===== src/rtl/mul_ctrl_pkg.sv =====
`default_nettype none
// ============================================================================
// Module   : mul_ctrl_pkg
// Purpose  : Shared widths, the pipeline tracking entry type and a constant
//            clog2 helper for the multiplier issue/completion controller.
// Revision : 1.0 - initial release
// ============================================================================
package mul_ctrl_pkg;

    localparam int DEF_TAG_W = 4;   // default destination tag width
    localparam int WORD_W    = 32;  // operand / CDB data width
    localparam int PROD_W    = 64;  // full datapath product width

    // The tracking entry carries the tag in a field wide enough for any
    // reasonable TAG_W; the controller narrows it back when writing the buffer.
    localparam int TRK_TAG_W = 16;

    typedef struct packed {
        logic                 valid;
        logic [TRK_TAG_W-1:0] tag;
    } trk_entry_t;

    // Ceiling log2, usable in constant expressions.
    function automatic int clog2(input int value);
        int r;
        r = 0;
        for (int i = 0; i < 31; i++) begin
            if ((1 << i) < value) begin
                r = i + 1;
            end
        end
        return r;
    endfunction

endpackage
`default_nettype wire


===== src/rtl/rr_arbiter.sv =====
`default_nettype none
// ============================================================================
// Module   : rr_arbiter
// Purpose  : Round-robin arbiter with a combinational one-hot grant. The
//            search starts at the pointer and wraps; the pointer advances to
//            one past the winner and holds when nothing is granted.
// Revision : 1.0 - initial release
// ============================================================================
module rr_arbiter
    import mul_ctrl_pkg::*;
#(
    parameter int N = 3
) (
    input  logic         clk,
    input  logic         rst,
    input  logic [N-1:0] req,
    input  logic         en,
    output logic [N-1:0] gnt
);

    localparam int PW = (N > 1) ? clog2(N) : 1;

    logic [PW-1:0] ptr;
    logic [PW-1:0] sel;
    logic [PW-1:0] sel_hi;
    logic [PW-1:0] sel_lo;
    logic          hit_hi;
    logic          hit_lo;

    // Lowest requester at/above the pointer wins; otherwise the lowest overall.
    always_comb begin
        hit_hi = 1'b0;
        hit_lo = 1'b0;
        sel_hi = '0;
        sel_lo = '0;
        for (int i = N - 1; i >= 0; i--) begin
            if (req[i]) begin
                hit_lo = 1'b1;
                sel_lo = PW'(i);
                if (PW'(i) >= ptr) begin
                    hit_hi = 1'b1;
                    sel_hi = PW'(i);
                end
            end
        end
        sel = hit_hi ? sel_hi : sel_lo;
        for (int i = 0; i < N; i++) begin
            gnt[i] = en & hit_lo & (sel == PW'(i));
        end
    end

    // Pointer moves one past the granted station, wrapping at N.
    always_ff @(posedge clk) begin
        if (rst) begin
            ptr <= '0;
        end else if (|gnt) begin
            ptr <= (sel == PW'(N - 1)) ? '0 : sel + 1'b1;
        end
    end

endmodule
`default_nettype wire


===== src/rtl/mul_issue_ctrl.sv =====
`default_nettype none
// ============================================================================
// Module   : mul_issue_ctrl
// Purpose  : Issue/completion controller for the fixed-latency multiplier.
//            Round-robin issue from the reservation stations, tag tracking
//            alongside the datapath, and a result FIFO feeding the CDB.
//            A credit counter (in flight + buffered) guarantees the
//            non-stallable datapath always has a free buffer slot.
//            Optional macro MUL_FLUSH_EN adds a 'flush' input.
// Revision : 1.0 - initial release
// ============================================================================
module mul_issue_ctrl
    import mul_ctrl_pkg::*;
#(
    parameter int NUM_RS    = 3,
    parameter int TAG_W     = DEF_TAG_W,
    parameter int MUL_LAT   = 2,
    parameter int RES_DEPTH = 4
) (
    input  logic                       clk,
    input  logic                       rst,
`ifdef MUL_FLUSH_EN
    input  logic                       flush,
`endif
    input  logic [NUM_RS-1:0]          rs_req,
    output logic [NUM_RS-1:0]          rs_grant,
    input  logic [NUM_RS*TAG_W-1:0]    rs_tag,
    input  logic [NUM_RS*WORD_W-1:0]   rs_opa,
    input  logic [NUM_RS*WORD_W-1:0]   rs_opb,
    output logic                       mul_start,
    output logic [WORD_W-1:0]          mul_a,
    output logic [WORD_W-1:0]          mul_b,
    input  logic [PROD_W-1:0]          mul_prod,
    output logic                       cdb_req,
    input  logic                       cdb_gnt,
    output logic [TAG_W-1:0]           cdb_tag,
    output logic [WORD_W-1:0]          cdb_data,
    output logic                       busy
);

    localparam int AW = clog2(RES_DEPTH);
    localparam int OW = AW + 1;
    localparam int CW = clog2(RES_DEPTH + 1);

    logic                do_flush;
    logic [CW-1:0]       cnt;
    logic [OW-1:0]       occ;
    logic [AW-1:0]       wr_ptr;
    logic [AW-1:0]       rd_ptr;
    logic [TAG_W-1:0]    tag_mem  [RES_DEPTH];
    logic [WORD_W-1:0]   data_mem [RES_DEPTH];
    logic [TAG_W-1:0]    launch_tag;
    trk_entry_t          trk      [MUL_LAT];
    logic                arb_en;
    logic                grant;
    logic                pop;
    logic                wr_en;
    logic                full;
    logic [TAG_W-1:0]    sel_tag;
    logic [WORD_W-1:0]   sel_a;
    logic [WORD_W-1:0]   sel_b;
    logic                unused_prod_hi;
    logic                unused_trk_hi;

`ifdef MUL_FLUSH_EN
    assign do_flush = flush;
`else
    assign do_flush = 1'b0;
`endif

    assign cdb_req  = (occ != '0);
    assign full     = (occ == OW'(RES_DEPTH));
    assign pop      = cdb_req & cdb_gnt & ~do_flush;
    // A pop in the same cycle frees the credit the new grant consumes.
    assign arb_en   = ~rst & ~do_flush & ((cnt < CW'(RES_DEPTH)) | pop);
    assign grant    = |rs_grant;
    assign wr_en    = trk[MUL_LAT-1].valid & ~do_flush;
    assign cdb_tag  = tag_mem[rd_ptr];
    assign cdb_data = data_mem[rd_ptr];
    assign busy     = (cnt != '0);

    // Only the low word of the product is broadcast; spare tag bits are zero.
    assign unused_prod_hi = ^mul_prod[PROD_W-1:WORD_W];
    assign unused_trk_hi  = |(trk[MUL_LAT-1].tag >> TAG_W);

    rr_arbiter #(
        .N   (NUM_RS)
    ) u_arb (
        .clk (clk),
        .rst (rst),
        .req (rs_req),
        .en  (arb_en),
        .gnt (rs_grant)
    );

    // One-hot operand/tag mux driven by the grant.
    always_comb begin
        sel_tag = '0;
        sel_a   = '0;
        sel_b   = '0;
        for (int i = 0; i < NUM_RS; i++) begin
            if (rs_grant[i]) begin
                sel_tag = sel_tag | rs_tag[i*TAG_W +: TAG_W];
                sel_a   = sel_a   | rs_opa[i*WORD_W +: WORD_W];
                sel_b   = sel_b   | rs_opb[i*WORD_W +: WORD_W];
            end
        end
    end

    // Launch registers: operands hold between launches.
    always_ff @(posedge clk) begin
        if (rst) begin
            mul_start  <= 1'b0;
            mul_a      <= '0;
            mul_b      <= '0;
            launch_tag <= '0;
        end else begin
            mul_start <= grant;
            if (grant) begin
                mul_a      <= sel_a;
                mul_b      <= sel_b;
                launch_tag <= sel_tag;
            end
        end
    end

    // Tag tracker: stage MUL_LAT-1 is valid in the cycle the product arrives.
    always_ff @(posedge clk) begin
        if (rst || do_flush) begin
            for (int i = 0; i < MUL_LAT; i++) begin
                trk[i] <= '0;
            end
        end else begin
            trk[0] <= '{valid: mul_start, tag: TRK_TAG_W'(launch_tag)};
            for (int i = 1; i < MUL_LAT; i++) begin
                trk[i] <= trk[i-1];
            end
        end
    end

    // Credit counter: grant and pop in the same cycle cancel out.
    always_ff @(posedge clk) begin
        if (rst || do_flush) begin
            cnt <= '0;
        end else if (grant && !pop) begin
            cnt <= cnt + CW'(1);
        end else if (pop && !grant) begin
            cnt <= cnt - CW'(1);
        end
    end

    // Result FIFO pointers and occupancy.
    always_ff @(posedge clk) begin
        if (rst || do_flush) begin
            wr_ptr <= '0;
            rd_ptr <= '0;
            occ    <= '0;
        end else begin
            if (wr_en) begin
                wr_ptr <= wr_ptr + 1'b1;
            end
            if (pop) begin
                rd_ptr <= rd_ptr + 1'b1;
            end
            if (wr_en && !pop) begin
                occ <= occ + OW'(1);
            end else if (pop && !wr_en) begin
                occ <= occ - OW'(1);
            end
        end
    end

    // Result FIFO storage; contents need no reset.
    always_ff @(posedge clk) begin
        if (wr_en) begin
            tag_mem[wr_ptr]  <= TAG_W'(trk[MUL_LAT-1].tag);
            data_mem[wr_ptr] <= mul_prod[WORD_W-1:0];
        end
    end

    // Credits must make a write into a full, non-draining buffer impossible.
    always_ff @(posedge clk) begin
        if (!rst && wr_en) begin
            assert (!full || pop);
        end
    end

endmodule
`default_nettype wire


===== config.mk =====
export PLATFORM = asap7
export DESIGN_NAME = mul_issue_ctrl
export DESIGN_NICKNAME = d
export VERILOG_FILES = /design/src/rtl/mul_ctrl_pkg.sv /design/src/rtl/rr_arbiter.sv /design/src/rtl/mul_issue_ctrl.sv
export SDC_FILE = /design/constraint.sdc
export NUM_CORES = 1
export LEC_CHECK = 0
export BUFFER_PORTS_ARGS = -buffer_cell BUFx3_ASAP7_75t_R
export CORE_ASPECT_RATIO = 0.75
export CORE_MARGIN = 1
export CORE_UTILIZATION = 48
export CORNER = TC
export DETAILED_ROUTE_END_ITERATION = 8
export PLACE_DENSITY = 0.76
export SLEW_MARGIN = 20
export SYNTH_ARGS = -nofsm -noshare
export SYNTH_HDL_FRONTEND = slang
export SYNTH_HIERARCHICAL = 1
export SYNTH_MINIMUM_KEEP_SIZE = 0
export SYNTH_SLANG_ARGS = --single-unit

===== constraint.sdc =====
# times in ps, capacitances in fF
create_clock -name clk -period 381 [get_ports clk]
set_input_delay 19.05 -clock clk [delete_from_list [all_inputs] [get_ports clk]]
set_output_delay 19.05 -clock clk [all_outputs]
set_load 1 [all_outputs]

==> results.md, run 1 <==
- Routed wl M3: ~2.3 mm
- Worst setup EP type: flop
- Post-synth net total: 1,525
- Yosys reg bits: 237
- Simple-Gate Fraction of Synth Area: a little under a fifth
- PnR Total Power: between 2000 and 3000 uW
- Initial drt markers: around 470
- Largest net degree at the start of global routing: 76
- M2 wire length: between 1.5 and 2 mm
- H-tree levels: 1
- Post-synth top area cell: DFFHQNx1
- Placer Congestion: 0.660
- Pwr dens: ~11,000 nW/um^2
- Clock Latency Late Sink: 101 ps
- M4 wire length: 828 um
- Synth Flop Type: DFFHQNx1
- Max_cap viols: 0
- GRT Total Usage: between 10% and 20%
- Most common cell in the netlist: AO21x1
- Clock sinks: about 240
- Min Tclk post-route: about 380 ps
- Post-Syn Area per Cell: between 0.1 and 0.15 um^2
- Critical Path RT: 475 ps
- DR DRC count: 0
- Clk buf depth: 3
- Synth warn: 33
- Status: completed
- Max transition margin: ~31%
- IO Count: 380
- Full die area: a little over 400 um^2
- Crit Path Max Fanout: 35
- Area share of fa/ha/maj cells after synthesis: less than 1%
- Setup Skew: around 7.1 ps
- Largest family of logic cells by synthesized area: compound AO/OA/AOI/OAI gates
- Worst Hold Class: in2reg
- Worst Setup Start Kind: flop
- Commonest cells post-synth: 271 x AO21x1, 237 x DFFHQNx1, 159 x INVx1
- Async set-reset flop share out of synthesis: 0%
- Critical Setup Path Class: reg2reg
- Post-synthesis xor/xnor area fraction: less than 1%
- Post-synth top area share: 43.3%
- Cell Area, Synth: 159 um^2
- Synth cell types: 31
- Seq/Total Area, Yosys: about 43%
- Via count: approximately 16k
- First-pass GRT wire length: 6.45 mm
- Antenna-violating nets left: 0
- Tcrit/Tclk final: about 99%
- Fraction of layout cells with a size suffix above 1: roughly 58%
- Grt total ovfl: 0
- Synth area leaders: DFFHQNx1 43%, AO21x1 15%, NOR2x1 8.3%, AO222x2 7.5%, AND2x2 5.5%
- Drt total wl: roughly 5 mm
- RSZ-0062 raised after global routing: true
- Final core utilization: around 72%
- Setup violators final: 0
- Row count: 58
- Hpwl dp: 2.72 mm
- Final hold viol count: 0
- Clk pin slew, worst setup/hold paths: ~17 ps
- I/O Buffers: 347
- Initial Util: slightly below 50%
- Pins Over Slew Limit: 0
- Drt first pass iters: 5
- Worst-Margin Slew: ~220 ps
- Die Y: roughly 18 um
- Die Wd: 23.0 um
- Core area: 329 um^2
- CTS tree: done
- Arrival time worst endpoint: 473 ps
- Root Buffer: BUFx4
- Final nets: roughly 2.4k
- Static Leak: 0.238 uW
- Post-Syn Instances: 1,250
- Area Overhead vs Synth: 49.5%
- Via/cell ratio: ~6.9
- VDD IR max: roughly 0.0055 V
- Fraction of the mapped netlist area in compound gates: approximately 28%
- Filler cell count: about 1.3k
- Vias in the first global route: ~13k
- Inserted Clock Buffers: 28
- Fmax: ~2600 MHz
- Ant. Diodes: 0
- WL per Instance: ~2.2 um
-- where the power goes --
| group | internal [uW] | total, uW | switching, uW |
|---|---|---|---|
| clock network | 342 | 614 | 272 |
| registers | 948 | 1030 | 78.5 |
| logic | 642 | 1090 | 446 |
| total | 1930 | 2730 | 796 |
-- per-stage QoR --
step	area [um^2]	hold slack (ps)	TNS (ps)	std cells	worst slack, ps
floorplan	160	27.2	-0.121	1250	-0.121
global placement	188	46.1	0	1644	11.2
detailed placement	188	46.3	0	1644	7.70
CTS	221	-26.4	0	2042	4.87
global route	238	3.56	-3.88	2277	-3.72
finish	238	8.93	0	2277	2.26
-- cell families (layout without fill, tap and decap cells) --
group / after synthesis / after routing
XOR/XNOR: 4 / 4
buffers and inverters: 259 / 1170
flip-flops: 237 / 237
AND/OR/NAND/NOR: 334 / 334
AO/OA/AOI/OAI: 415 / 415
adder cells (fa/ha/maj): 1 / 1
-- state kept, by name, summed over array words and instances (netlist names), named ones only --
name        cells
cnt             3
mul_b          32
trk            10
rd_ptr          2
u_arb/ptr       2
mul_start       1
tag_mem        16
occ             3
wr_ptr          2
mul_a          32
launch_tag      4
data_mem      128
-- worst max-delay path, cell delays in order, from the launching register on --
cell      delay, ps
DFFHQNx1         58
AND3x4           36
INVx4            11
AND2x4           21
OA21x2           30
AND3x4           42
BUFx3            50
AO222x2          56
BUFx2            21
AO21x1           21
AND2x2           19
-- timing repair --
action                                  4_1_cts  5_1_grt
resized for setup                             4        5
endpoints found under the setup margin       31       25
hold buffers                                342      222
hold endpoints to repair                    219       59
pin swaps                                     1        1
setup buffers                                 4       13
-- cell usage in the layout, fill, tap and decap left out, drive strengths merged --
master,instances
OR3,8
AND2,100
XOR2,1
NOR3,1
XNOR2,3
OA211,40
AO32,1
AND3,10
INV,164
FA,1
AND5,1
NOR2,152
DFFHQN,237
OR2,1
NAND2,55
OA21,25
AO21,271
BUF,1006
AND4,6
OAI22,1
AO222,68
OAI21,6
AOI21,3
-- cell type report --
cell class                 count  area, um^2  share of cell area, %
inverter                     161        7.14                   3.00
tap                          116        3.38                   1.42
sequential                   237        69.1                   29.0
multi-input combinational    754        74.9                   31.4
clock buffer                  49        7.10                   2.98
clock inverter                 3       0.262                  0.110
timing repair buffer         957        76.5                   32.1
-- layer usage --
metal / part of all wire (%) / global-route usage [%] / vias up
M7: 0 / 0 / -
M6: 0 / 0 / 0
M5: 5.8 / 4.59 / 0
M4: 16 / 7.16 / 295
M3: 46 / 23.4 / 1475
M2: 31 / 23.5 / 7959
M1: - / - / 5983
-- worst paths after layout --
check                                            endpoint  depth (start not counted)                   from  slack, ps
worst min-delay path            u_arb/ptr[1]$_SDFFE_PP0P_                          6              rs_req[2]          9
worst max-delay path               mul_a[17]$_SDFFE_PP0P_                         10    occ[2]$_SDFFE_PP0P_          2
worst max register to register     mul_a[17]$_SDFFE_PP0P_                         10    occ[2]$_SDFFE_PP0P_          2
worst min register to register      trk[0][33]$_SDFF_PP0_                          1  trk[0][16]$_SDFF_PP0_         45
No activity file was read; power rests on OpenSTA's default activity.
==> inputs of run 2 (changes only) <==
HOLD_SLACK_MARGIN = 5.0   (was not set)
SETUP_SLACK_MARGIN = 50.0   (was not set)
SLEW_MARGIN = 10   (was 20)
==> run 2 against run 1 <==
- via count is 7.1% higher
- maximum frequency increased by 3.9%
- final area increased by 5.8%
- routed wire length rose by 19%
- non-clock buffer count increased by 75
- sequential power barely moved
- sequential cell count is the same
- critical path type unchanged
- sequential share of layout area down 1.6 points
- hold slack improved by 2.1 ps
==> results.md, run 2 (synthesis gave the netlist of run 1 again) <==
- Sequential share of power: 35.5%
- Initial drt markers: between 400 and 500
- Switch share: around 30%
- Worst setup EP type: flop
- Clock Latency Late Sink: 99 ps
- Crit Path Max Fanout: 17
- Drt total wl: around 6 mm
- Via/cell ratio: a little over 7
- Tcrit/Tclk final: 95.6%
- Non-filler cells in the finished layout: about 2.4k
- GR Util M4: roughly 5.5%
- Most frequent cells in the layout: 608 x BUFx2, 376 x BUFx3, 271 x AO21x1
- Combinational share of power: a little over two fifths
- Inserted Clock Buffers: 28
- IO Count: 380
- Worst Hold Class: in2reg
- M2 usage: between 20% and 30%
- Row count: 58
- Fmax: 2740 MHz
- Most common cell after layout, fill and taps aside: BUFx2
- Pwr dens: approximately 12,000 nW/um^2
- Routing usage on M3: between 20% and 30%
- VDD IR max: 0.00622 V
- Full die area: 410 um^2
- Hpwl dp: 2.50 mm
- Final hold viol count: 0
- Filler cell count: about 1.2k
- Clock sinks: between 200 and 250
- WL per Instance: approximately 2.6 um
- Static Leak: approximately 0.27 uW
- Die Wd: around 23 um
- I/O Buffers: 347
- H-tree levels: 1
- Top flop regs: data_mem x128, mul_a x32, mul_b x32
- Clk buf depth: 3
- Post-placement cell count: 1,634
- Arrival time worst endpoint: about 450 ps
- Clk pin slew, worst setup/hold paths: 17 ps
- First-pass GRT wire length: 6.96 mm
- RSZ-0062 raised after global routing: true
- Min Tclk post-route: approximately 360 ps
- Fraction of layout cells with a size suffix above 1: roughly three fifths
- Grt total ovfl: 0
- Status: completed
- Switching power: around 860 uW
- Root Buffer: BUFx4
- Die Y: 17.8 um
- Largest net degree at the start of global routing: 76
- Critical Setup Path Class: reg2reg
- Via count: between 15k and 20k
- Drt first pass iters: 4
- Core area: roughly 330 um^2
- Area Overhead vs Synth: 58.1%
- Ant. Diodes: 0
- Final nets: around 2.5k
- Internal power: slightly above 2000 uW
- Max_cap viols: 0
- Antenna-violating nets left: 0
- Clock network power share: 22.5%
- Most flops, register: data_mem
- Critical Path RT: approximately 470 ps
- Max reg flops: around 130
- Setup Skew: 7.09 ps
- Setup violators final: 0
- Placer Congestion: between 0.5 and 0.6
- Initial Util: between 40% and 50%
- Worst-Margin Slew: between 200 and 250 ps
- PnR Total Power: between 2000 and 3000 uW
- Top Usage Layer GRT: M2
- DR DRC count: 0
- Max transition margin: 32.8%
- CTS tree: done
- Pins Over Slew Limit: 0
- Vias in the first global route: 13.5k
- GRT Total Usage: a little over an eighth
- Worst Setup Start Kind: flop
==> run 2: changes by cell type in the layout (fill, tap and decap cells not counted), sizes merged <==
cell,before,now
BUF,1006,1081
==> run 2: final cells by class <==
class	count	area, um^2	area share (%)
clock buffer	49	7.68	3.05
clock inverter	2	0.146	0.0578
inverter	161	7.17	2.85
multi-input combinational	754	75.9	30.1
sequential	237	69.1	27.4
tap	116	3.38	1.34
timing repair buffer	1032	88.7	35.2
timing repair inverter	1	0.0583	0.0231
==> run 2: power by group through the flow <==
stage	clock (uW)	sequential (uW)	combinational [uW]
2_1_floorplan	0	1040	639
3_3_place_gp	0	1050	894
3_5_place_dp	0	1050	900
4_1_cts	648	1030	1070
5_1_grt	675	1040	1260
6_report	654	1030	1220
==> run 2: worst max-delay path: stages (launching register included) <==
cell and delay, ps:
DFFHQNx1 57, AND3x4 37, INVx4 9, AND2x4 19, OA21x2 28, AND4x2 47, BUFx16f 25, BUFx3 37
AO222x2 42, AO21x1 18, AND2x2 23
==> run 2: layer usage <==
metal	share of wire (%)	wire, um
M7	0.067	4
M6	0	0
M5	8.7	520
M4	14	865
M3	49	2950
M2	28	1670
==> run 2: through the flow <==
step	hold WS (ps)	setup TNS, ps	util [%]	setup slack, ps	cell area, um^2
2_1_floorplan	27.2	-0.121	-	-0.121	161
3_3_place_gp	46.0	0	56.9	6.54	187
3_5_place_dp	46.1	0	56.9	3.39	187
4_1_cts	-31.4	0	69.5	27.6	228
5_1_grt	6.28	0	76.6	7.79	252
6_report	11.1	0	76.6	16.6	252
==> run 2: timing repair <==
action / in CTS / in global routing
setup buffers: 12 / 17
resized for setup: 66 / 42
endpoints found under the setup margin: 110 / 110
hold endpoints to repair: 219 / 73
hold buffers: 346 / 256
cloned: 26 / 10
pin swaps: 5 / 13
==> run 2: worst paths after layout <==
| path | start | end | slack, ps | cells past startpoint |
|---|---|---|---|---|
| worst max register to register | occ[2]$_SDFFE_PP0P_ | mul_a[28]$_SDFFE_PP0P_ | 17 | 10 |
| worst max-delay path | occ[2]$_SDFFE_PP0P_ | mul_a[28]$_SDFFE_PP0P_ | 17 | 10 |
| worst min register to register | trk[0][2]$_SDFF_PP0_ | trk[0][19]$_SDFF_PP0_ | 45 | 1 |
| worst min-delay path | mul_prod[31] | data_mem[1][31]$_DFFE_PP_ | 11 | 6 |
